===== config.mk =====
export PLATFORM = asap7
export DESIGN_NAME = uart_rx
export DESIGN_NICKNAME = d
export VERILOG_FILES = /design/src/rtl/uart_rx.sv
export SDC_FILE = /design/constraint.sdc
export NUM_CORES = 1
export LEC_CHECK = 0
export CORE_MARGIN = 1
export CORE_UTILIZATION = 44
export CORNER = BC
export CTS_CLUSTER_DIAMETER = 5
export DETAILED_ROUTE_END_ITERATION = 10
export DONT_BUFFER_PORTS = 1
export GPL_ROUTABILITY_DRIVEN = 0
export PLACE_DENSITY = 0.7
export SLEW_MARGIN = 20
export SYNTH_ARGS = -nofsm -noshare
export SYNTH_HDL_FRONTEND = slang
export SYNTH_SLANG_ARGS = --single-unit

===== constraint.sdc =====
# times in ps, capacitances in fF
create_clock -name clk -period 290 [get_ports clk]
set_input_delay 87 -clock clk [delete_from_list [all_inputs] [get_ports clk]]
set_output_delay 87 -clock clk [all_outputs]
set_load 5 [all_outputs]

===== src/rtl/uart_rx.sv =====
`default_nettype none
// ============================================================================
// Module   : uart_rx
// Purpose  : 8-bit asynchronous serial receiver (8N1, or 8E1 when
//            UART_RX_PARITY_EN is defined) with a one-entry valid/ready
//            holding register and one-cycle error pulses.
// Ports    : clk          - single clock, all logic on rising edge
//            rst          - synchronous active-high reset
//            rx           - serial line, asynchronous, idle high
//            rx_data[7:0] - received byte, valid while rx_valid=1
//            rx_valid     - byte held for the consumer
//            rx_ready     - consumer accept (transfer = rx_valid & rx_ready)
//            frame_error  - one-cycle pulse, stop bit sampled low
//            overrun      - one-cycle pulse, byte dropped (holding reg full)
//            parity_error - one-cycle pulse, even-parity mismatch
//                           (constant 0 without UART_RX_PARITY_EN)
// Macro    : UART_RX_PARITY_EN - adds one even-parity bit between DATA
//            and STOP.
// Revision : 1.0 - initial release
// ============================================================================
module uart_rx #(
    parameter int CLK_FREQ  = 25_000_000,
    parameter int BAUD_RATE = 9600
) (
    input  logic       clk,
    input  logic       rst,
    input  logic       rx,
    output logic [7:0] rx_data,
    output logic       rx_valid,
    input  logic       rx_ready,
    output logic       frame_error,
    output logic       overrun,
    output logic       parity_error
);

    localparam int c_divisor = CLK_FREQ / BAUD_RATE;
    localparam int c_baud_w  = (c_divisor > 1) ? $clog2(c_divisor) : 1;
    localparam logic [c_baud_w-1:0] c_baud_last = c_baud_w'(c_divisor - 1);
    // Start bit is checked half a bit period after the falling edge so
    // every later sample lands near the middle of its bit.
    localparam logic [c_baud_w-1:0] c_baud_half = c_baud_w'(c_divisor / 2 - 1);

    typedef enum logic [2:0] {
        IDLE   = 3'd0,
        START  = 3'd1,
        DATA   = 3'd2,
`ifdef UART_RX_PARITY_EN
        PARITY = 3'd3,
`endif
        STOP   = 3'd4
    } state_t;

    logic                r_sync1;
    logic                r_sync2;
    logic                r_hist;
    state_t              r_state;
    state_t              w_state_next;
    logic [c_baud_w-1:0] r_baud;
    logic [c_baud_w-1:0] w_baud_next;
    logic [2:0]          r_bit_cnt;
    logic [2:0]          w_bit_next;
    logic [7:0]          r_shift;
    logic [7:0]          w_shift_next;
    logic                w_tick;
    logic                w_stop_ok;
    logic                w_stop_bad;
    logic                w_par_bad;
    logic                w_load;
    logic [7:0]          r_data;
    logic                r_valid;
    logic                r_frame_err;
    logic                r_overrun;
`ifdef UART_RX_PARITY_EN
    logic                r_par_bad;
    logic                w_par_bad_next;
    logic                r_par_err;
`endif

    // Two-flop synchronizer plus one history flop for falling-edge detect.
    always_ff @(posedge clk) begin
        if (rst) begin
            r_sync1 <= 1'b1;
            r_sync2 <= 1'b1;
            r_hist  <= 1'b1;
        end else begin
            r_sync1 <= rx;
            r_sync2 <= r_sync1;
            r_hist  <= r_sync2;
        end
    end

    assign w_tick = (r_baud == c_baud_last);

    // State and datapath registers.
    always_ff @(posedge clk) begin
        if (rst) begin
            r_state   <= IDLE;
            r_baud    <= '0;
            r_bit_cnt <= '0;
            r_shift   <= '0;
`ifdef UART_RX_PARITY_EN
            r_par_bad <= 1'b0;
`endif
        end else begin
            r_state   <= w_state_next;
            r_baud    <= w_baud_next;
            r_bit_cnt <= w_bit_next;
            r_shift   <= w_shift_next;
`ifdef UART_RX_PARITY_EN
            r_par_bad <= w_par_bad_next;
`endif
        end
    end

    always_comb begin
        w_state_next = r_state;
        w_baud_next  = r_baud;
        w_bit_next   = r_bit_cnt;
        w_shift_next = r_shift;
        w_stop_ok    = 1'b0;
        w_stop_bad   = 1'b0;
`ifdef UART_RX_PARITY_EN
        w_par_bad_next = r_par_bad;
`endif
        case (r_state)
            IDLE: begin
                w_baud_next = '0;
                w_bit_next  = '0;
`ifdef UART_RX_PARITY_EN
                w_par_bad_next = 1'b0;
`endif
                // Only a high-to-low transition starts a frame, so a line
                // stuck low cannot retrigger.
                if (r_hist && !r_sync2) begin
                    w_state_next = START;
                end
            end
            START: begin
                if (r_baud == c_baud_half) begin
                    w_baud_next  = '0;
                    w_state_next = r_sync2 ? IDLE : DATA;
                end else begin
                    w_baud_next = r_baud + 1'b1;
                end
            end
            DATA: begin
                w_baud_next = w_tick ? '0 : r_baud + 1'b1;
                if (w_tick) begin
                    w_shift_next = {r_sync2, r_shift[7:1]};
                    w_bit_next   = r_bit_cnt + 1'b1;
                    if (r_bit_cnt == 3'd7) begin
`ifdef UART_RX_PARITY_EN
                        w_state_next = PARITY;
`else
                        w_state_next = STOP;
`endif
                    end
                end
            end
`ifdef UART_RX_PARITY_EN
            PARITY: begin
                w_baud_next = w_tick ? '0 : r_baud + 1'b1;
                if (w_tick) begin
                    // Even parity: data bits plus parity bit hold an even
                    // number of ones.
                    w_par_bad_next = (r_sync2 != ^r_shift);
                    w_state_next   = STOP;
                end
            end
`endif
            STOP: begin
                w_baud_next = w_tick ? '0 : r_baud + 1'b1;
                if (w_tick) begin
                    w_state_next = IDLE;
                    w_stop_ok    = r_sync2;
                    w_stop_bad   = !r_sync2;
                end
            end
            default: begin
                w_state_next = IDLE;
            end
        endcase
    end

`ifdef UART_RX_PARITY_EN
    assign w_par_bad = r_par_bad;
`else
    assign w_par_bad = 1'b0;
`endif

    // A good frame is only delivered when stop and parity are both clean;
    // a bad stop bit suppresses every other indication.
    assign w_load = w_stop_ok && !w_par_bad;

    always_ff @(posedge clk) begin
        if (rst) begin
            r_data      <= '0;
            r_valid     <= 1'b0;
            r_frame_err <= 1'b0;
            r_overrun   <= 1'b0;
`ifdef UART_RX_PARITY_EN
            r_par_err   <= 1'b0;
`endif
        end else begin
            r_frame_err <= w_stop_bad;
            r_overrun   <= w_load && r_valid && !rx_ready;
`ifdef UART_RX_PARITY_EN
            r_par_err   <= w_stop_ok && r_par_bad;
`endif
            // A transfer in the same cycle frees the slot for the new byte.
            if (w_load && (!r_valid || rx_ready)) begin
                r_data  <= r_shift;
                r_valid <= 1'b1;
            end else if (r_valid && rx_ready) begin
                r_valid <= 1'b0;
            end
        end
    end

    assign rx_data     = r_data;
    assign rx_valid    = r_valid;
    assign frame_error = r_frame_err;
    assign overrun     = r_overrun;
`ifdef UART_RX_PARITY_EN
    assign parity_error = r_par_err;
`else
    assign parity_error = 1'b0;
`endif

endmodule
`default_nettype wire

===== asap7_excerpts/config.mk =====
# From asap7/config.mk (excerpt)
# The design's config.mk overrides what is set with ?=.
export DONT_USE_CELLS          = *x1p*_ASAP7* *xp*_ASAP7*
export DONT_USE_CELLS          += SDF* ICG*
export IO_PLACER_H             ?= M4
export IO_PLACER_V             ?= M5
export PLACE_DENSITY ?= 0.60
export MIN_ROUTING_LAYER       ?= M2
export MIN_CLK_ROUTING_LAYER   ?= M4
export MAX_ROUTING_LAYER       ?= M7

===== asap7_excerpts/tech.lef =====
# From asap7/lef/asap7_tech_1x_201209.lef (excerpt)
LAYER M1
  TYPE ROUTING ;
  DIRECTION VERTICAL ;
  PITCH 0.036 ;
  WIDTH 0.018 ;
END M1
LAYER M2
  TYPE ROUTING ;
  DIRECTION HORIZONTAL ;
  WIDTH 0.018 ;
  PITCH 0.045 0.036 ;
END M2
LAYER M3
  TYPE ROUTING ;
  DIRECTION VERTICAL ;
  PITCH 0.036 ;
  WIDTH 0.018 ;
END M3
LAYER M4
  TYPE ROUTING ;
  DIRECTION HORIZONTAL ;
  PITCH 0.048 ;
  WIDTH 0.024 ;
END M4
LAYER M5
  TYPE ROUTING ;
  DIRECTION VERTICAL ;
  PITCH 0.048 ;
  WIDTH 0.024 ;
END M5
LAYER M6
  TYPE ROUTING ;
  DIRECTION HORIZONTAL ;
  PITCH 0.064 ;
  WIDTH 0.032 ;
END M6
LAYER M7
  TYPE ROUTING ;
  DIRECTION VERTICAL ;
  PITCH 0.064 ;
  WIDTH 0.032 ;
  TYPE ROUTING ;
  DIRECTION VERTICAL ;
END M7
# From asap7/lef/asap7sc7p5t_28_R_1x_220121a.lef (excerpt)
SITE asap7sc7p5t
  CLASS CORE ;
  SIZE 0.054 BY 0.270 ;
END asap7sc7p5t

===== asap7_excerpts/setRC.tcl =====
# From asap7/setRC.tcl (excerpt)
# Resistance in kohm and capacitance in fF, per um of wire. Final timing uses extracted values instead.
set_layer_rc -layer M2 -resistance 4.62311E-02 -capacitance 1.84542E-01
set_layer_rc -layer M3 -resistance 3.63251E-02 -capacitance 1.53955E-01
set_layer_rc -layer M4 -resistance 2.03083E-02 -capacitance 1.89434E-01
set_layer_rc -layer M5 -resistance 1.93005E-02 -capacitance 1.71593E-01
set_layer_rc -layer M6 -resistance 1.18619E-02 -capacitance 1.76146E-01
set_layer_rc -layer M7 -resistance 1.25311E-02 -capacitance 1.47030E-01
set_wire_rc -signal -resistance 3.23151E-02 -capacitance 1.73323E-01
set_wire_rc -clock -resistance 5.13971E-02 -capacitance 1.44549E-01

===== asap7_excerpts/cells.lib =====
/* Parts of the Liberty data used for synthesis and timing (excerpt, values as in the source). It
   holds, for a selection of cell families, the type with the most total area after synthesis of run
   1. Some cells of the worst setup path after layout of run 1 are included. Delay tables are given
   for some arcs of that path. The other tables are samples, cut to their first index points. Units
   and nominal conditions, the same in each file, are given once. Everything else is left out. */
/* asap7/lib/NLDM/asap7sc7p5t_OA_RVT_FF_nldm_211120.lib.gz */
library (asap7sc7p5t_OA_RVT_FF_nldm_211120) {
  delay_model : table_lookup;
  capacitive_load_unit (1,ff);
  leakage_power_unit : "1pW";
  time_unit : "1ps";
  voltage_unit : "1V";
  nom_temperature : 0;
  nom_voltage : 0.77;
  operating_conditions (PVT_0P77V_0C) {
    process : 1;
    temperature : 0;
    voltage : 0.77;
  }
  cell (OA211x2_ASAP7_75t_R) {
    area : 0.11664;
    leakage_power () {
      value : 109.87;
    }
    pin (Y) {
      direction : output;
      function : "(A1 * B * C) + (A2 * B * C)";
      max_capacitance : 92.16;
    }
    pin (A1) {
      direction : input;
      capacitance : 0.541166;
      rise_capacitance : 0.536639;
      fall_capacitance : 0.541166;
    }
    pin (A2) {
      direction : input;
      capacitance : 0.570419;
      rise_capacitance : 0.570067;
      fall_capacitance : 0.570419;
    }
    pin (B) {
      direction : input;
      capacitance : 0.437017;
      rise_capacitance : 0.437017;
      fall_capacitance : 0.430291;
    }
    pin (C) {
      direction : input;
      capacitance : 0.447261;
      rise_capacitance : 0.447261;
      fall_capacitance : 0.439142;
    }
  }
}
/* asap7/lib/NLDM/asap7sc7p5t_SIMPLE_RVT_FF_nldm_211120.lib.gz */
library (asap7sc7p5t_SIMPLE_RVT_FF_nldm_250407) {
  lu_table_template (delay_template_7x7) {
    variable_1 : input_net_transition;
    variable_2 : total_output_net_capacitance;
  }
  cell (AND5x1_ASAP7_75t_R) {
    area : 0.11664;
    pin (Y) {
      direction : output;
      function : "(A * B * C * D * E)";
      max_capacitance : 368.64;
      timing () {
        related_pin : "A";
        timing_sense : positive_unate;
        timing_type : combinational;
        cell_rise (delay_template_7x7) {
          index_1 ("5, 10, 20, 40, 80, 160, 320");
          index_2 ("5.76, 11.52, 23.04, 46.08, 92.16, 184.32, 368.64");
          values ( \
            "38.6892, 54.6222, 85.0969, 145.534, 266.199, 507.501, 990.003", \
            "39.8409, 55.7626, 86.2516, 146.653, 267.352, 508.596, 991.169", \
            "42.3615, 58.2987, 88.7789, 149.186, 269.886, 511.133, 993.703", \
            "46.6316, 62.6199, 93.1174, 153.531, 274.185, 515.468, 998.032", \
            "52.1097, 68.4059, 99.1352, 159.585, 280.261, 521.558, 1004", \
            "59.9927, 76.1255, 107.009, 167.914, 288.579, 529.832, 1012.34", \
            "71.4685, 87.565, 118.273, 179.105, 300.341, 541.629, 1024.17" \
          );
        }
      }
    }
    pin (A) {
      direction : input;
      capacitance : 0.565781;
      rise_capacitance : 0.563914;
      fall_capacitance : 0.565781;
    }
    pin (B) {
      direction : input;
      capacitance : 0.521039;
      rise_capacitance : 0.521039;
      fall_capacitance : 0.510908;
    }
    pin (C) {
      direction : input;
      capacitance : 0.519626;
      rise_capacitance : 0.519626;
      fall_capacitance : 0.508592;
    }
    pin (D) {
      direction : input;
      capacitance : 0.519304;
      rise_capacitance : 0.519304;
      fall_capacitance : 0.507665;
    }
    pin (E) {
      direction : input;
      capacitance : 0.560405;
      rise_capacitance : 0.560405;
      fall_capacitance : 0.547897;
    }
  }
  cell (NAND2x1_ASAP7_75t_R) {
    area : 0.08748;
    cell_leakage_power : 73.0228;
    leakage_power () {
      value : 73.0228;
    }
    pin (Y) {
      direction : output;
      function : "(!A) + (!B)";
      max_capacitance : 46.08;
    }
    pin (A) {
      direction : input;
      capacitance : 1.07898;
      rise_capacitance : 1.07898;
      fall_capacitance : 1.04531;
    }
    pin (B) {
      direction : input;
      capacitance : 1.08055;
      rise_capacitance : 1.07894;
      fall_capacitance : 1.08055;
    }
  }
}
/* asap7/lib/NLDM/asap7sc7p5t_SEQ_RVT_FF_nldm_220123.lib */
library (asap7sc7p5t_SEQ_RVT_FF_nldm_220123) {
  lu_table_template (delay_template_7x7) {
    variable_1 : input_net_transition;
    variable_2 : total_output_net_capacitance;
  }
  power_lut_template (passive_power_template_7x1) {
    variable_1 : input_transition_time;
  }
  cell (DFFHQNx1_ASAP7_75t_R) {
    area : 0.2916;
    leakage_power () {
      value : 150.698;
    }
    pin (QN) {
      direction : output;
      function : "IQN";
      max_capacitance : 46.08;
      timing () {
        related_pin : "CLK";
        timing_sense : non_unate;
        timing_type : rising_edge;
        cell_fall (delay_template_7x7) {
          index_1 ("5, 10, 20, 40, 80, 160, 320");
          index_2 ("0.72, 1.44, 2.88, 5.76, 11.52, 23.04, 46.08");
          values ( \
            "32.221, 35.789, 41.5655, 50.4255, 65.2031, 92.4605, 145.878", \
            "33.746, 37.3171, 43.095, 51.954, 66.7169, 93.9906, 147.409", \
            "36.461, 40.0331, 45.8049, 54.6668, 69.46, 96.7046, 150.123", \
            "40.3932, 43.9543, 49.7248, 58.5865, 73.3693, 100.627, 154.045", \
            "45.564, 49.1282, 54.8955, 63.7651, 78.5317, 105.809, 159.231", \
            "52.3004, 55.8437, 61.6145, 70.4879, 85.2735, 112.537, 165.966", \
            "60.604, 64.1543, 69.9242, 78.7897, 93.5819, 120.861, 174.31" \
          );
        }
      }
    }
    pin (CLK) {
      direction : input;
      capacitance : 0.52201;
      rise_capacitance : 0.517449;
      fall_capacitance : 0.52201;
      internal_power () {
        when : "(!D * !QN)";
        fall_power (passive_power_template_7x1) {
          index_1 ("5, 10");
          values ( \
            "0.729938, 0.724046" \
          );
        }
      }
    }
    pin (D) {
      direction : input;
      capacitance : 0.62135;
      rise_capacitance : 0.62135;
      fall_capacitance : 0.619256;
    }
    ff (IQN,IQNN) {
      clocked_on : "CLK";
      next_state : "!D";
    }
  }
}

* Word-level counts from Yosys, hierarchy flattened *
Index checks and enable logic that the tools add are counted.

cells by class
  bitwise operators = 2
  add/subtract/negate cells = 2
  equal/unequal tests = 11
  reduce and logical (&&, ||, !) cells = 18
  mux-type cells = 16

operators by type and width
  operator                                               count
  one-hot mux 12 bit (3 select lines)                    1
  two-way mux 12 bit                                     2
  two-way mux 3 bit                                      6
  adder 12 x 1 -> 12 bit, second input constant          1
  equality test 12 x 11 -> 1 bit, second input constant  1
  equality test 12 bit, second input constant            1
  one-hot mux 3 bit (4 select lines)                     1
  inequality test 2 bit, second input constant           5
  equality test 3 bit, second input constant             2
  one-hot mux 3 bit (2 select lines)                     1
  logical AND 1 bit                                      5
  AND reduction 5 bit                                    1
  two-way mux 1 bit                                      4
  AND reduction 2 bit                                    2
  nonzero test 2 bit                                     2
  adder 3 x 1 -> 3 bit, second input constant            1
  equality test 3 x 1 -> 1 bit, second input constant    1
  equality test 3 x 2 -> 1 bit, second input constant    1
  zero test 1 bit                                        3
  zero test 3 bit                                        1
  nonzero test 3 bit                                     1
  OR reduction 3 bit                                     1
  two-way mux 2 bit                                      1
  inverter 1 bit                                         2
  2 further kinds                                        2

storage, ports and cells
  logic and storage cells = 60
  bits in registers = 40

* Longest topological paths before layout *
Gate-level depths: netlist of run 1.

  word-level depth = 5
  mapped depth = 7
  gate-level depth less buffers = 5

* Least setup slack after synthesis of run 1 *
OpenSTA, ideal clock, no wires.

  path type = input to register
  from = in rx_ready
  to = reg r_data[6] (netlist: rx_data[6])
  setup time = 10.1 ps
  stages = 7
  slack = 67.1 ps
  arrival time = 212.8 ps
  buffers on the path = 2
  data required time = 279.9 ps
  cell sequence = OR2x2 AND5x1 AND3x1 BUFx6f BUFx12f NAND2x1 OA211x2

on the way
  word-level cells in the longest chain between the ends = 2

ends and longest elaborated chain
  element               line  source
  start, declared       30    input logic rx_ready,
  logical OR 1 bit      211   if (w_load && (!r_valid || rx_ready)) begin
  logical AND 1 bit     211
  end signal, assigned  212   r_data <= r_shift;
  end, declared         69    logic [7:0] r_data;

Every way passes these cells.
A chain may end at the register's enable or synchronous reset.

* Final worst setup path of run 1 *
  from = reg r_state[2]
  to = reg r_data[3] (netlist: rx_data[3])

on the way
  word-level cells in the longest chain between the ends = 3

ends and longest elaborated chain
  element                 line  source
  start, declared         56    state_t r_state;
  start signal, assigned  105   r_state <= w_state_next;
  equality test 3 bit     125   case (r_state)
  two-way mux 1 bit       125
  logical AND 1 bit       211

Every way passes these cells.

* Use of the excerpt's cells after synthesis of run 1 *
cells by type
  cell type                      count  total area (µm²)
  DFFHQNx1                       40     11.664
  NAND2x1                        26     2.274
  OA211x2                        19     2.216
  AND5x1                         1      0.117
  types not in the excerpt (29)  123    10.979
  all cells                      209    27.250

* Worst setup path after layout of run 1, arc by arc *
Extracted parasitics: loads include the wires, and delays are computed at the effective capacitance, not at the whole load.

start of the path
  path type = register to register
  launch clock arrival = 39.0 ps

arcs
  cell type  pins       edge in and out  wire delay to the input (ps)  slew at the input (ps)  fanout  load (fF)  cell delay (ps)
  DFFHQNx1   CLK -> QN  rise -> fall     0.0                           25.5                    11      8.99       63.6
  INVx1      A -> Y     fall -> rise     0.8                           56.2                    4       3.06       25.0
  AND5x1     A -> Y     rise -> rise     0.2                           31.5                    1       0.72       30.8
  AND3x1     C -> Y     rise -> rise     0.1                           13.0                    16      14.45      54.4
  OA211x2    A2 -> Y    rise -> rise     3.5                           94.6                    1       0.74       32.4

end of the path
  arrival time = 250.0 ps
  data required time = 322.0 ps
  slack = 72.0 ps

==> results of run 1 <==
## sequential cells by signal, indices dropped and copies added (netlist names)
signal       count
r_baud          12
r_shift          8
rx_data          8
r_bit_cnt        3
r_state          3
frame_error      1
overrun          1
r_hist           1
r_sync1          1
r_sync2          1
rx_valid         1
## cell type report
type                            count  share of cell area, %
Tie cell                            1                  0.154
Sequential cell                    40                   40.9
Clock buffer                        7                   2.35
Tap cell                           56                   5.73
Clock inverter                      1                  0.256
Multi-Input combinational cell    122                   45.2
Inverter                           35                   5.37
## cell usage after synthesis
library cell           n  area, um^2
DFFHQNx1_ASAP7_75t_R  40        11.7
AND3x1_ASAP7_75t_R    15        1.31
INVx1_ASAP7_75t_R     35        1.53
AND4x1_ASAP7_75t_R     3       0.306
OA211x2_ASAP7_75t_R   19        2.22
OR4x1_ASAP7_75t_R      5       0.510
OR2x2_ASAP7_75t_R      7       0.612
AND4x2_ASAP7_75t_R     1       0.117
AND2x4_ASAP7_75t_R     1       0.146
BUFx12f_ASAP7_75t_R    1       0.262
AND5x2_ASAP7_75t_R     1       0.292
OAI21x1_ASAP7_75t_R    1       0.117
NAND3x1_ASAP7_75t_R    2       0.321
AO31x2_ASAP7_75t_R     1       0.233
MAJx2_ASAP7_75t_R      1       0.131
BUFx6f_ASAP7_75t_R     1       0.146
TIELOx1_ASAP7_75t_R    1      0.0437
AO32x1_ASAP7_75t_R     2       0.233
AO21x1_ASAP7_75t_R     5       0.437
BUFx2_ASAP7_75t_R      4       0.292
XNOR2x2_ASAP7_75t_R    2       0.321
AND2x2_ASAP7_75t_R     6       0.525
AOI21x1_ASAP7_75t_R    2       0.233
AOI211x1_ASAP7_75t_R   2       0.350
OR3x1_ASAP7_75t_R      6       0.525
NOR3x1_ASAP7_75t_R     1       0.160
XOR2x2_ASAP7_75t_R     3       0.481
AND5x1_ASAP7_75t_R     1       0.117
BUFx3_ASAP7_75t_R      5       0.437
NAND2x1_ASAP7_75t_R   26        2.27
NOR2x2_ASAP7_75t_R     1       0.146
NOR2x1_ASAP7_75t_R     4       0.350
OA21x2_ASAP7_75t_R     4       0.408
## logic make-up after synthesis
logic type      after synthesis
simple gates                 80
xor+xnor                      5
compound gates               36
buf+inv                      46
other cells                   1
flops                        40
fa+ha+maj                     1
## routing by layer
metal  vias to the layer above  wire, um  GRT usage, %  part of all wire, %
M1                         681         -             -                    -
M2                         850       160          11.0                   46
M3                          72       148          8.57                   42
M4                          13        33          2.19                  9.4
M5                           0         9          1.55                  2.6
M6                           0         0             0                    0
M7                           -         0             0                    0
## critical path: stages, from the launching register on
cell and delay (ps):
DFFHQNx1_ASAP7_75t_R 64, INVx1_ASAP7_75t_R 25, AND5x1_ASAP7_75t_R 31, AND3x1_ASAP7_75t_R 54, OA211x2_ASAP7_75t_R 32
## where the power goes
group	switching [mW]	total, mW	internal, mW
sequential	0.00240	0.210	0.208
combinational	0.00754	0.0135	0.00596
clock	0.0696	0.123	0.0529
total	0.0795	0.347	0.267
## metrics by stage
stage	hold slack (ps)	power (mW)
final	31.2	0.347
after global routing	32.9	0.356
after CTS	31.4	0.348
after detailed placement	30.6	0.232
after global placement	30.5	0.232
after floorplan	30.4	0.234
## worst min-delay path by stage
stage / startpoint / to / slack, ps / depth (start not counted)
after floorplan: r_sync1 / r_sync2 / 30 / 1
after global placement: r_sync1 / r_sync2 / 31 / 1
after detailed placement: r_sync1 / r_sync2 / 31 / 1
after CTS: r_sync1 / r_sync2 / 31 / 1
after global routing: r_sync1 / r_sync2 / 33 / 1
final: r_sync1 / r_sync2 / 31 / 1
==> qor.txt, run 1 <==
OUTCOME
------------------------------------------------------------------------------
Outcome ......................................................... finished clean

DETAILED ROUTING
------------------------------------------------------------------------------
DR WL/cell ......................................................      1.34 um
Detail Route Antenna Nets .......................................            0
First DRT Iteration DRCs ........................................           34
DRC errors left .................................................            0
Final wirelength ................................................       351 um
Detailed-route vias per instance ................................         6.17
Count of TritonRoute iterations in the first routing pass .......            4
Via count .......................................................         1616

STA
------------------------------------------------------------------------------
Setup Viol. Count Final .........................................            0
Setup clock skew after layout ...................................      3.54 ps
Tightest Pin Transition .........................................      95.4 ps
Post-layout minimum cycle time ..................................       218 ps
Slew margin rel. ................................................        70.2%
Final Hold Vio Count ............................................            0
RSZ-0062 raised after global routing ............................           no
Slew Viols, Final ...............................................            0
Highest clock rate ..............................................     4590 MHz
Final critical-path share of the clock period ...................        75.2%
Setup TNS .......................................................         0 ps
Worst setup margin ..............................................      72.0 ps

JOB
------------------------------------------------------------------------------
Max-cap viol count ..............................................            0

LAYOUT
------------------------------------------------------------------------------
Finished layout cell area .......................................    28.5 um^2
Leading cell type in the layout, fill and taps excluded ......... DFFHQNx1_ASAP7_75t_R
Diodes inserted .................................................            0
Most frequent cells in the layout ............................... 40 x DFFHQNx1_ASAP7_75t_R, 35 x INVx1_ASAP7_75t_R, 26 x NAND2x1_ASAP7_75t_R
Share of layout cells above drive strength 1 ....................        26.7%
Final standard cell utilization of the core .....................        48.1%
Filler-free cell count of the finished design ...................          262
Register Area ...................................................    11.7 um^2
Fill cell instance count of the final layout ....................          312
Area grow syn2layout ............................................        4.55%
Layout Nets .....................................................          209
Multi-input gate area ...........................................    12.9 um^2

GRT
------------------------------------------------------------------------------
First-pass GRT wire length ......................................       607 um
Overflow after GRT ..............................................            0
Total Routing Usage GR ..........................................        4.75%
Pin count of the biggest net entering global routing ............           23
Number of global-route vias before repair .......................         1463

SETUP PATH
------------------------------------------------------------------------------
Crit path capture type ..........................................    flip-flop
Required time of the critical path ..............................       322 ps
Kind of start point of the critical path ........................    flip-flop
Worst reg2reg path startpoint ...................................   r_state[2]
Worst setup path startpoint .....................................   r_state[2]
Startpoint-to-endpoint class of the critical path ...............   reg -> reg
Critical path arrival ...........................................       250 ps
Critical Path Fanout Max ........................................           16
Worst R2R End ...................................................   rx_data[3]
Number of cell instances on the worst register-to-register path .            4
R2r setup slk ...................................................        72 ps
Capture point of the critical path ..............................   rx_data[3]

YOSYS
------------------------------------------------------------------------------
Library cells used by synthesis .................................           33
Synthesis-stage register bit count ..............................           40
Total number of yosys warnings ..................................            1
Total standard cell area after synthesis ........................    27.3 um^2
Largest family of logic cells by synthesized area ............... simple AND/OR/NAND/NOR gates
Sequential fraction of the synthesis area .......................        42.8%
Area share of and/or/nand/nor cells after synthesis .............        28.3%
Fraction of the mapped netlist area in adder cells ..............       0.482%
Xor-xnor portion of the synthesized cell area ...................        2.94%
Mean instance size in the synthesized netlist ...................   0.130 um^2
Post-Synthesis Cells ............................................          209
Mapped Nets .....................................................          213
Synthesized-area fraction occupied by ao, oa, aoi and oai cells .        15.5%

DIE
------------------------------------------------------------------------------
Initial standard-cell utilization of the core ...................        46.0%
Floorplan die area ..............................................    97.4 um^2
Area inside the core boundary ...................................    59.2 um^2
Die W ...........................................................      9.87 um
Number of cell rows .............................................           28
Chip Height .....................................................      9.87 um
Top Ports .......................................................           16

CLOCK NETWORK
------------------------------------------------------------------------------
Post-CTS setup buffer count .....................................            0
Clock-pin slew on the worst setup and hold paths ................        25 ps
Clock root cell ................................................. BUFx2_ASAP7_75t_R
Count of hold buffers inserted by post-cts repair ...............            0
Worst-Skew Late Latency .........................................        40 ps
Level count of the clock H-tree .................................            2
Number of resized instances in the post-cts repair step .........            0
Maximum number of buffers from clock root to sink ...............            2
Clock tree from TritonCTS .......................................        built
Number of sinks driven by the clock tree ........................           40
Number of clock buffers inserted by TritonCTS ...................            5

MIN PATH
------------------------------------------------------------------------------
Type of the tightest min-delay check ............................   reg -> reg

POWER
------------------------------------------------------------------------------
Power density over the cells .................................... 12200 nW/um^2
Leakage component of the power ..................................      17.5 nW
VDD IR-drop max .................................................      2300 uV

PLACE
------------------------------------------------------------------------------
Setup Slack @ Placement .........................................      49.9 ps
Number of port buffers ..........................................            0
Detailed placer's ending HPWL ...................................       252 um
Placed Cells incl. Taps .........................................          254
Cell Area, Placed ...............................................    27.7 um^2

Note: power is estimated with default switching activity, not from simulation.
==> run 2: changes to the inputs <==
PLACE_DENSITY = 0.72   (was 0.7)
clock period = 190 ps   (was 290 ps; I/O delays follow)
==> run 2 against run 1 <==
  * Clock-buffer cell count did not move
  * Utilization grew 3.1 points
  * Sequential power increased by 52%
  * Non-clock buffer count grew 17
==> qor.txt, run 2 (synthesis results as in run 1) <==
LAYOUT
------------------------------------------------------------------------------
Most frequent cells in the layout ............................... 40 x DFFHQNx1_ASAP7_75t_R, 35 x INVx1_ASAP7_75t_R, 26 x NAND2x1_ASAP7_75t_R
Area grow syn2layout ............................................        11.2%
Layout Nets .....................................................          226   +8.1%
Diodes inserted .................................................            0   unchanged
Leading cell type in the layout, fill and taps excluded ......... DFFHQNx1_ASAP7_75t_R
Finished layout cell area .......................................    30.3 um^2   +6.3%
Number of flip-flops in the largest register ....................           12   unchanged
Final standard cell utilization of the core .....................        51.2%   +3.1 points
Reg with most FFs ...............................................       r_baud
Share of layout cells above drive strength 1 ....................        32.7%   +6.0 points
Fill cell instance count of the final layout ....................          312   unchanged

DIE
------------------------------------------------------------------------------
Area inside the core boundary ...................................    59.2 um^2   unchanged
Initial standard-cell utilization of the core ...................        46.0%   unchanged
Chip Height .....................................................      9.87 um   unchanged
Floorplan die area ..............................................    97.4 um^2   unchanged
Number of cell rows .............................................           28   unchanged
Top Ports .......................................................           16   unchanged
Die W ...........................................................      9.87 um   unchanged

SETUP PATH
------------------------------------------------------------------------------
Crit path capture type ..........................................    flip-flop
Startpoint-to-endpoint class of the critical path ...............   reg -> reg
Cell family with most CP delay .................................. simple AND/OR/NAND/NOR gates
Number of buffers and inverters on the critical path ............            0   -1
Number of cell instances on the worst register-to-register path .            5   +1
Ordered cell list for the critical path ......................... NOR2x2 -> AND5x2 -> AO32x1 -> AOI21x1 -> AND3x1
Max stage delay on crit path ....................................        51 ps   -12 ps
Required time of the critical path ..............................       222 ps   -100 ps
Critical Path Slowest Stage Cell ................................ DFFHQNx1_ASAP7_75t_R
Critical path arrival ...........................................       212 ps   -38 ps
Worst setup path startpoint .....................................    r_baud[0]
Critical Path Fanout Max ........................................           12   -4
Number of gates on the worst path with buffers counted ..........            5   +1
Worst reg2reg path startpoint ...................................    r_baud[0]
Kind of start point of the critical path ........................    flip-flop

PLACE
------------------------------------------------------------------------------
Setup Slack @ Placement .........................................      8.71 ps   -41.2 ps
Detailed placer's ending HPWL ...................................       292 um   +16%
Number of port buffers ..........................................            0   unchanged
Cell Area, Placed ...............................................    29.6 um^2   +6.5%

CLOCK NETWORK
------------------------------------------------------------------------------
Count of hold buffers inserted by post-cts repair ...............            0   unchanged
Maximum number of buffers from clock root to sink ...............            2   unchanged
Worst-Skew Late Latency .........................................        40 ps   about the same
Number of sinks driven by the clock tree ........................           40   unchanged
Clock tree from TritonCTS .......................................        built
Clock root cell ................................................. BUFx2_ASAP7_75t_R
Number of resized instances in the post-cts repair step .........            0   unchanged
Number of clock buffers inserted by TritonCTS ...................            5   unchanged
Clock-pin slew on the worst setup and hold paths ................        27 ps   about the same
Post-CTS setup buffer count .....................................            0   unchanged
Level count of the clock H-tree .................................            2   unchanged

STA
------------------------------------------------------------------------------
RSZ-0062 raised after global routing ............................           no
Setup TNS .......................................................         0 ps   unchanged
Final Hold Vio Count ............................................            0   unchanged
Slew Viols, Final ...............................................            0   unchanged
Setup Viol. Count Final .........................................            0   unchanged
Final hold slack ................................................      9.37 ps   -21.8 ps
Worst setup margin ..............................................      9.88 ps   -62.1 ps
Tightest Pin Transition .........................................      60.0 ps   -35.4 ps
Post-layout minimum cycle time ..................................       180 ps   -37.9 ps
Highest clock rate ..............................................     5550 MHz   +21%
Slew margin rel. ................................................        81.3%   +11 points
Setup clock skew after layout ...................................      3.78 ps   +0.237 ps
Final critical-path share of the clock period ...................        94.8%   +20 points

DETAILED ROUTING
------------------------------------------------------------------------------
Detail Route Antenna Nets .......................................            0   unchanged
Count of TritonRoute iterations in the first routing pass .......            3   -1
DRC errors left .................................................            0   unchanged
DR WL/cell ......................................................      1.37 um   +2.5%
Final wirelength ................................................       383 um   +9.1%
First DRT Iteration DRCs ........................................           23   -32%
Detailed-route vias per instance ................................         6.11   -0.98%
Via count .......................................................         1704   +5.4%

OUTCOME
------------------------------------------------------------------------------
Outcome ......................................................... finished clean

GRT
------------------------------------------------------------------------------
Pin count of the biggest net entering global routing ............           22   -4.3%
First-pass GRT wire length ......................................       657 um   +8.2%
Total Routing Usage GR ..........................................        5.21%   +0.47 points
Number of global-route vias before repair .......................         1553   +6.2%
Overflow after GRT ..............................................            0   unchanged

POWER
------------------------------------------------------------------------------
Power density over the cells .................................... 17500 nW/um^2   +44%
Leakage component of the power ..................................      20.1 nW   +15%
VDD IR-drop max .................................................      3460 uV   +50%

MIN PATH
------------------------------------------------------------------------------
Type of the tightest min-delay check ............................    in -> reg
Beginning of the worst hold path ................................          rst
Worst Hold Depth ................................................            1   unchanged

JOB
------------------------------------------------------------------------------
Max-cap viol count ..............................................            0   unchanged

[run 2: cell count changes in the layout (fill, tap and decap cells not counted)]
cell                before  now
BUFx3_ASAP7_75t_R        0   16
AND5x1_ASAP7_75t_R       1    0
AND5x2_ASAP7_75t_R       1    2
BUFx6f_ASAP7_75t_R       0    1
OR2x2_ASAP7_75t_R        7    6
OR2x6_ASAP7_75t_R        0    1
[run 2: area by class of cell]
cell class                      count  area (um^2)  share of cell area, %
Sequential cell                    40         11.7                   38.5
Inverter                           35         1.53                   5.05
Clock buffer                        7        0.671                   2.21
Tap cell                           56         1.63                   5.39
Timing Repair Buffer               17         1.55                   5.10
Clock inverter                      1       0.0729                  0.241
Multi-Input combinational cell    122         13.1                   43.4
Tie cell                            1       0.0437                  0.144
[run 2: layer usage]
layer | GRT usage, % | vias to the layer above | wire length, um
M3 | 9.50 | 49 | 175
M5 | 1.81 | 0 | 8
M6 | 0 | 0 | 0
M7 | 0 | - | 0
M2 | 12.2 | 928 | 175
M1 | - | 715 | -
M4 | 2.07 | 12 | 24
[run 2: per-stage QoR]
stage | cells | total power, mW
2_1_floorplan | 209 | 0.357
3_3_place_gp | 271 | 0.357
3_5_place_dp | 271 | 0.357
4_1_cts | 279 | 0.536
5_1_grt | 279 | 0.545
6_report | 279 | 0.531
[run 2: worst paths after layout]
check	to	slack (ps)
worst max-delay path	r_baud[5]	10
worst min-delay path	rx_valid	9
worst min register to register	r_sync2	32
worst max register to register	r_baud[5]	10
[run 2: where the power goes]
group | internal, mW | total, mW | switching [mW] | leakage, nW
sequential | 0.318 | 0.320 | 0.00273 | 6.50
combinational | 0.0111 | 0.0242 | 0.0132 | 13.1
clock | 0.0808 | 0.187 | 0.106 | 0.538
total | 0.409 | 0.531 | 0.122 | 20.1
==> run 3: changes to the inputs <==
CORE_UTILIZATION = 40   (was 44)
PLACE_DENSITY = 0.68   (was 0.72)
==> run 3 against run 2 <==
  * Clock-buffer cell count up 1
  * Clock power is 14% lower
  * Largest cell class unchanged
  * Sequential share of layout area shrank 0.074 points
  * Total power shrank 4.7%
  * Final cell count grew 1.4%
  * Cell area up 0.19%
  * Global-route usage decreased by 0.40 points
==> qor.txt, run 3 (synthesis results as in run 1) <==
GRT
------------------------------------------------------------------------
Overflow after GRT ........................................            0   unchanged
Number of global-route vias before repair .................         1569   +1.0%
Total Routing Usage GR ....................................        4.81%   -0.40 points
First-pass GRT wire length ................................       653 um   -0.61%
Pin count of the biggest net entering global routing ......           22   unchanged

STA
------------------------------------------------------------------------
Setup TNS .................................................         0 ps   unchanged
Final critical-path share of the clock period .............        95.0%   +0.23 points
Final Hold Vio Count ......................................            0   unchanged
RSZ-0062 raised after global routing ......................           no
Slew margin rel. ..........................................        88.0%   +6.7 points
Slew Viols, Final .........................................            0   unchanged
Setup Viol. Count Final ...................................            0   unchanged
Post-layout minimum cycle time ............................       181 ps   +0.440 ps
Worst setup margin ........................................      9.44 ps   -0.440 ps
Tightest Pin Transition ...................................      38.5 ps   -21.4 ps
Highest clock rate ........................................     5540 MHz   -0.24%
Setup clock skew after layout .............................      3.36 ps   -0.418 ps

POWER
------------------------------------------------------------------------
Internal power summed over all cells ......................       391 uW   -4.5%
Leakage component of the power ............................      20.0 nW   -0.56%
Comb pwr share ............................................         5.2%   +0.6 points
Power density over the cells .............................. 16700 nW/um^2   -4.8%
Switching pwr .............................................       116 uW   -5.1%
Clock power frac ..........................................        31.8%   -3.4 points
Part of the power in registers ............................        63.0%   +2.7 points
VDD IR-drop max ...........................................      3910 uV   +13%
Switching part of the total power .........................        22.8%   -0.10 points

DIE
------------------------------------------------------------------------
Die W .....................................................      10.3 um   +3.9%
Chip Height ...............................................      10.3 um   +3.9%
Area inside the core boundary .............................    66.5 um^2   +12%
Initial standard-cell utilization of the core .............        41.0%   -5.0 points
Floorplan die area ........................................     105 um^2   +7.9%
Number of cell rows .......................................           30   +7.1%
Top Ports .................................................           16   unchanged

LAYOUT
------------------------------------------------------------------------
Area grow syn2layout ......................................        11.4%
Most frequent cells in the layout ......................... 40 x DFFHQNx1_ASAP7_75t_R, 35 x INVx1_ASAP7_75t_R, 26 x NAND2x1_ASAP7_75t_R
Filler-free cell count of the finished design .............          283   +1.4%
Leading cell type in the layout, fill and taps excluded ... DFFHQNx1_ASAP7_75t_R
Reg with most FFs .........................................       r_baud
Share of layout cells above drive strength 1 ..............        32.7%   unchanged
Finished layout cell area .................................    30.4 um^2   +0.19%
Layout Nets ...............................................          226   unchanged
Number of flip-flops in the largest register ..............           12   unchanged
Diodes inserted ...........................................            0   unchanged

SETUP PATH
------------------------------------------------------------------------
Max stage delay on crit path ..............................        53 ps   +2 ps
Required time of the critical path ........................       221 ps   about the same
Number of buffers and inverters on the critical path ......            1   +1
Cell family with most CP delay ............................ simple AND/OR/NAND/NOR gates
Critical Path Slowest Stage Cell .......................... DFFHQNx1_ASAP7_75t_R
Ordered cell list for the critical path ................... NOR2x1 -> AND5x2 -> NAND3x1 -> BUFx3 -> NAND2x1 -> OA211x2
Startpoint-to-endpoint class of the critical path .........   reg -> reg
Crit path capture type ....................................    flip-flop
Kind of start point of the critical path ..................    flip-flop
Critical path arrival .....................................       211 ps   about the same
Critical Path Fanout Max ..................................           12   unchanged

DETAILED ROUTING
------------------------------------------------------------------------
First DRT Iteration DRCs ..................................           51   +120%
DR WL/cell ................................................      1.34 um   -2.4%
Routed length on M3 .......................................       169 um   -3.4%
Via count .................................................         1675   -1.7%
Final wirelength ..........................................       379 um   -1.0%
Detail Route Antenna Nets .................................            0   unchanged
M4 routed wirelength ......................................        28 um   +17%
Count of TritonRoute iterations in the first routing pass .            4   +1
DRT M2 WL .................................................       173 um   -1.1%
Detailed-route vias per instance ..........................         5.92   -3.1%
DRC errors left ...........................................            0   unchanged

PLACE
------------------------------------------------------------------------
Number of port buffers ....................................            0   unchanged
Cell Area, Placed .........................................    29.6 um^2   about the same
Placed Cells incl. Taps ...................................          274   +1.1%
Setup Slack @ Placement ...................................      3.08 ps   -5.63 ps
Detailed placer's ending HPWL .............................       284 um   -2.7%

OUTCOME
------------------------------------------------------------------------
Outcome ................................................... finished clean

CLOCK NETWORK
------------------------------------------------------------------------
Level count of the clock H-tree ...........................            2   unchanged
Worst-Skew Late Latency ...................................        38 ps   about the same
Post-CTS setup buffer count ...............................            0   unchanged
Number of resized instances in the post-cts repair step ...            0   unchanged
Clock tree from TritonCTS .................................        built
Count of hold buffers inserted by post-cts repair .........            0   unchanged
Number of clock buffers inserted by TritonCTS .............            5   unchanged
Number of sinks driven by the clock tree ..................           40   unchanged
Clock root cell ........................................... BUFx2_ASAP7_75t_R
Clock-pin slew on the worst setup and hold paths ..........        26 ps   about the same
Maximum number of buffers from clock root to sink .........            2   unchanged

JOB
------------------------------------------------------------------------
Max-cap viol count ........................................            0   unchanged

MIN PATH
------------------------------------------------------------------------
Type of the tightest min-delay check ......................    in -> reg

## run 3: cell type report
| class | count | area (um^2) |
|---|---|---|
| clock buffer | 8 | 0.627 |
| tie | 1 | 0.0437 |
| tap | 60 | 1.75 |
| fill | 328 | 36.1 |
| sequential | 40 | 11.7 |
| timing repair buffer | 17 | 1.60 |
| inverter | 35 | 1.53 |
| multi-input combinational | 122 | 13.1 |
## run 3: final timing paths
check                           startpoint  cells after the start         end  slack [ps]
worst max-delay path             r_baud[9]                      6  r_shift[4]           9
worst min-delay path                   rst                      1    rx_valid          10
worst max register to register   r_baud[9]                      6  r_shift[4]           9
worst min register to register     r_sync1                      1     r_sync2          31
## run 3: stage by stage
| step | power, mW | util (%) | hold WS (ps) |
|---|---|---|---|
| 5_1_grt | 0.518 | 45.7 | 8.41 |
| 2_1_floorplan | 0.357 | - | 30.4 |
| 6_report | 0.507 | 45.7 | 10.4 |
| 4_1_cts | 0.508 | 45.4 | 9.03 |
| 3_3_place_gp | 0.357 | 44.5 | 30.6 |
| 3_5_place_dp | 0.357 | 44.5 | 30.7 |
## run 3: power by group through the flow
stage | Combinational, mW | Clock (mW) | Sequential [mW]
after CTS | 0.0252 | 0.163 | 0.319
final | 0.0262 | 0.161 | 0.319
after global placement | 0.0249 | 0 | 0.332
after detailed placement | 0.0251 | 0 | 0.332
after global routing | 0.0274 | 0.171 | 0.320
after floorplan | 0.0253 | 0 | 0.332
## run 3: worst reg2reg max path: stages, from the launching register on
cell and delay [ps]:
DFFHQNx1_ASAP7_75t_R 53, NOR2x1_ASAP7_75t_R 13, AND5x2_ASAP7_75t_R 36, NAND3x1_ASAP7_75t_R 15, BUFx3_ASAP7_75t_R 25, NAND2x1_ASAP7_75t_R 11
OA211x2_ASAP7_75t_R 20
## run 3: layer usage
| layer | vias up | part of all wire (%) | global-route usage [%] |
|---|---|---|---|
| M1 | 715 | - | - |
| M2 | 883 | 46 | 11.7 |
| M3 | 64 | 45 | 8.74 |
| M4 | 13 | 7.4 | 1.99 |
| M5 | 0 | 2.4 | 1.16 |
| M6 | 0 | 0 | 0 |
| M7 | - | 0 | 0 |
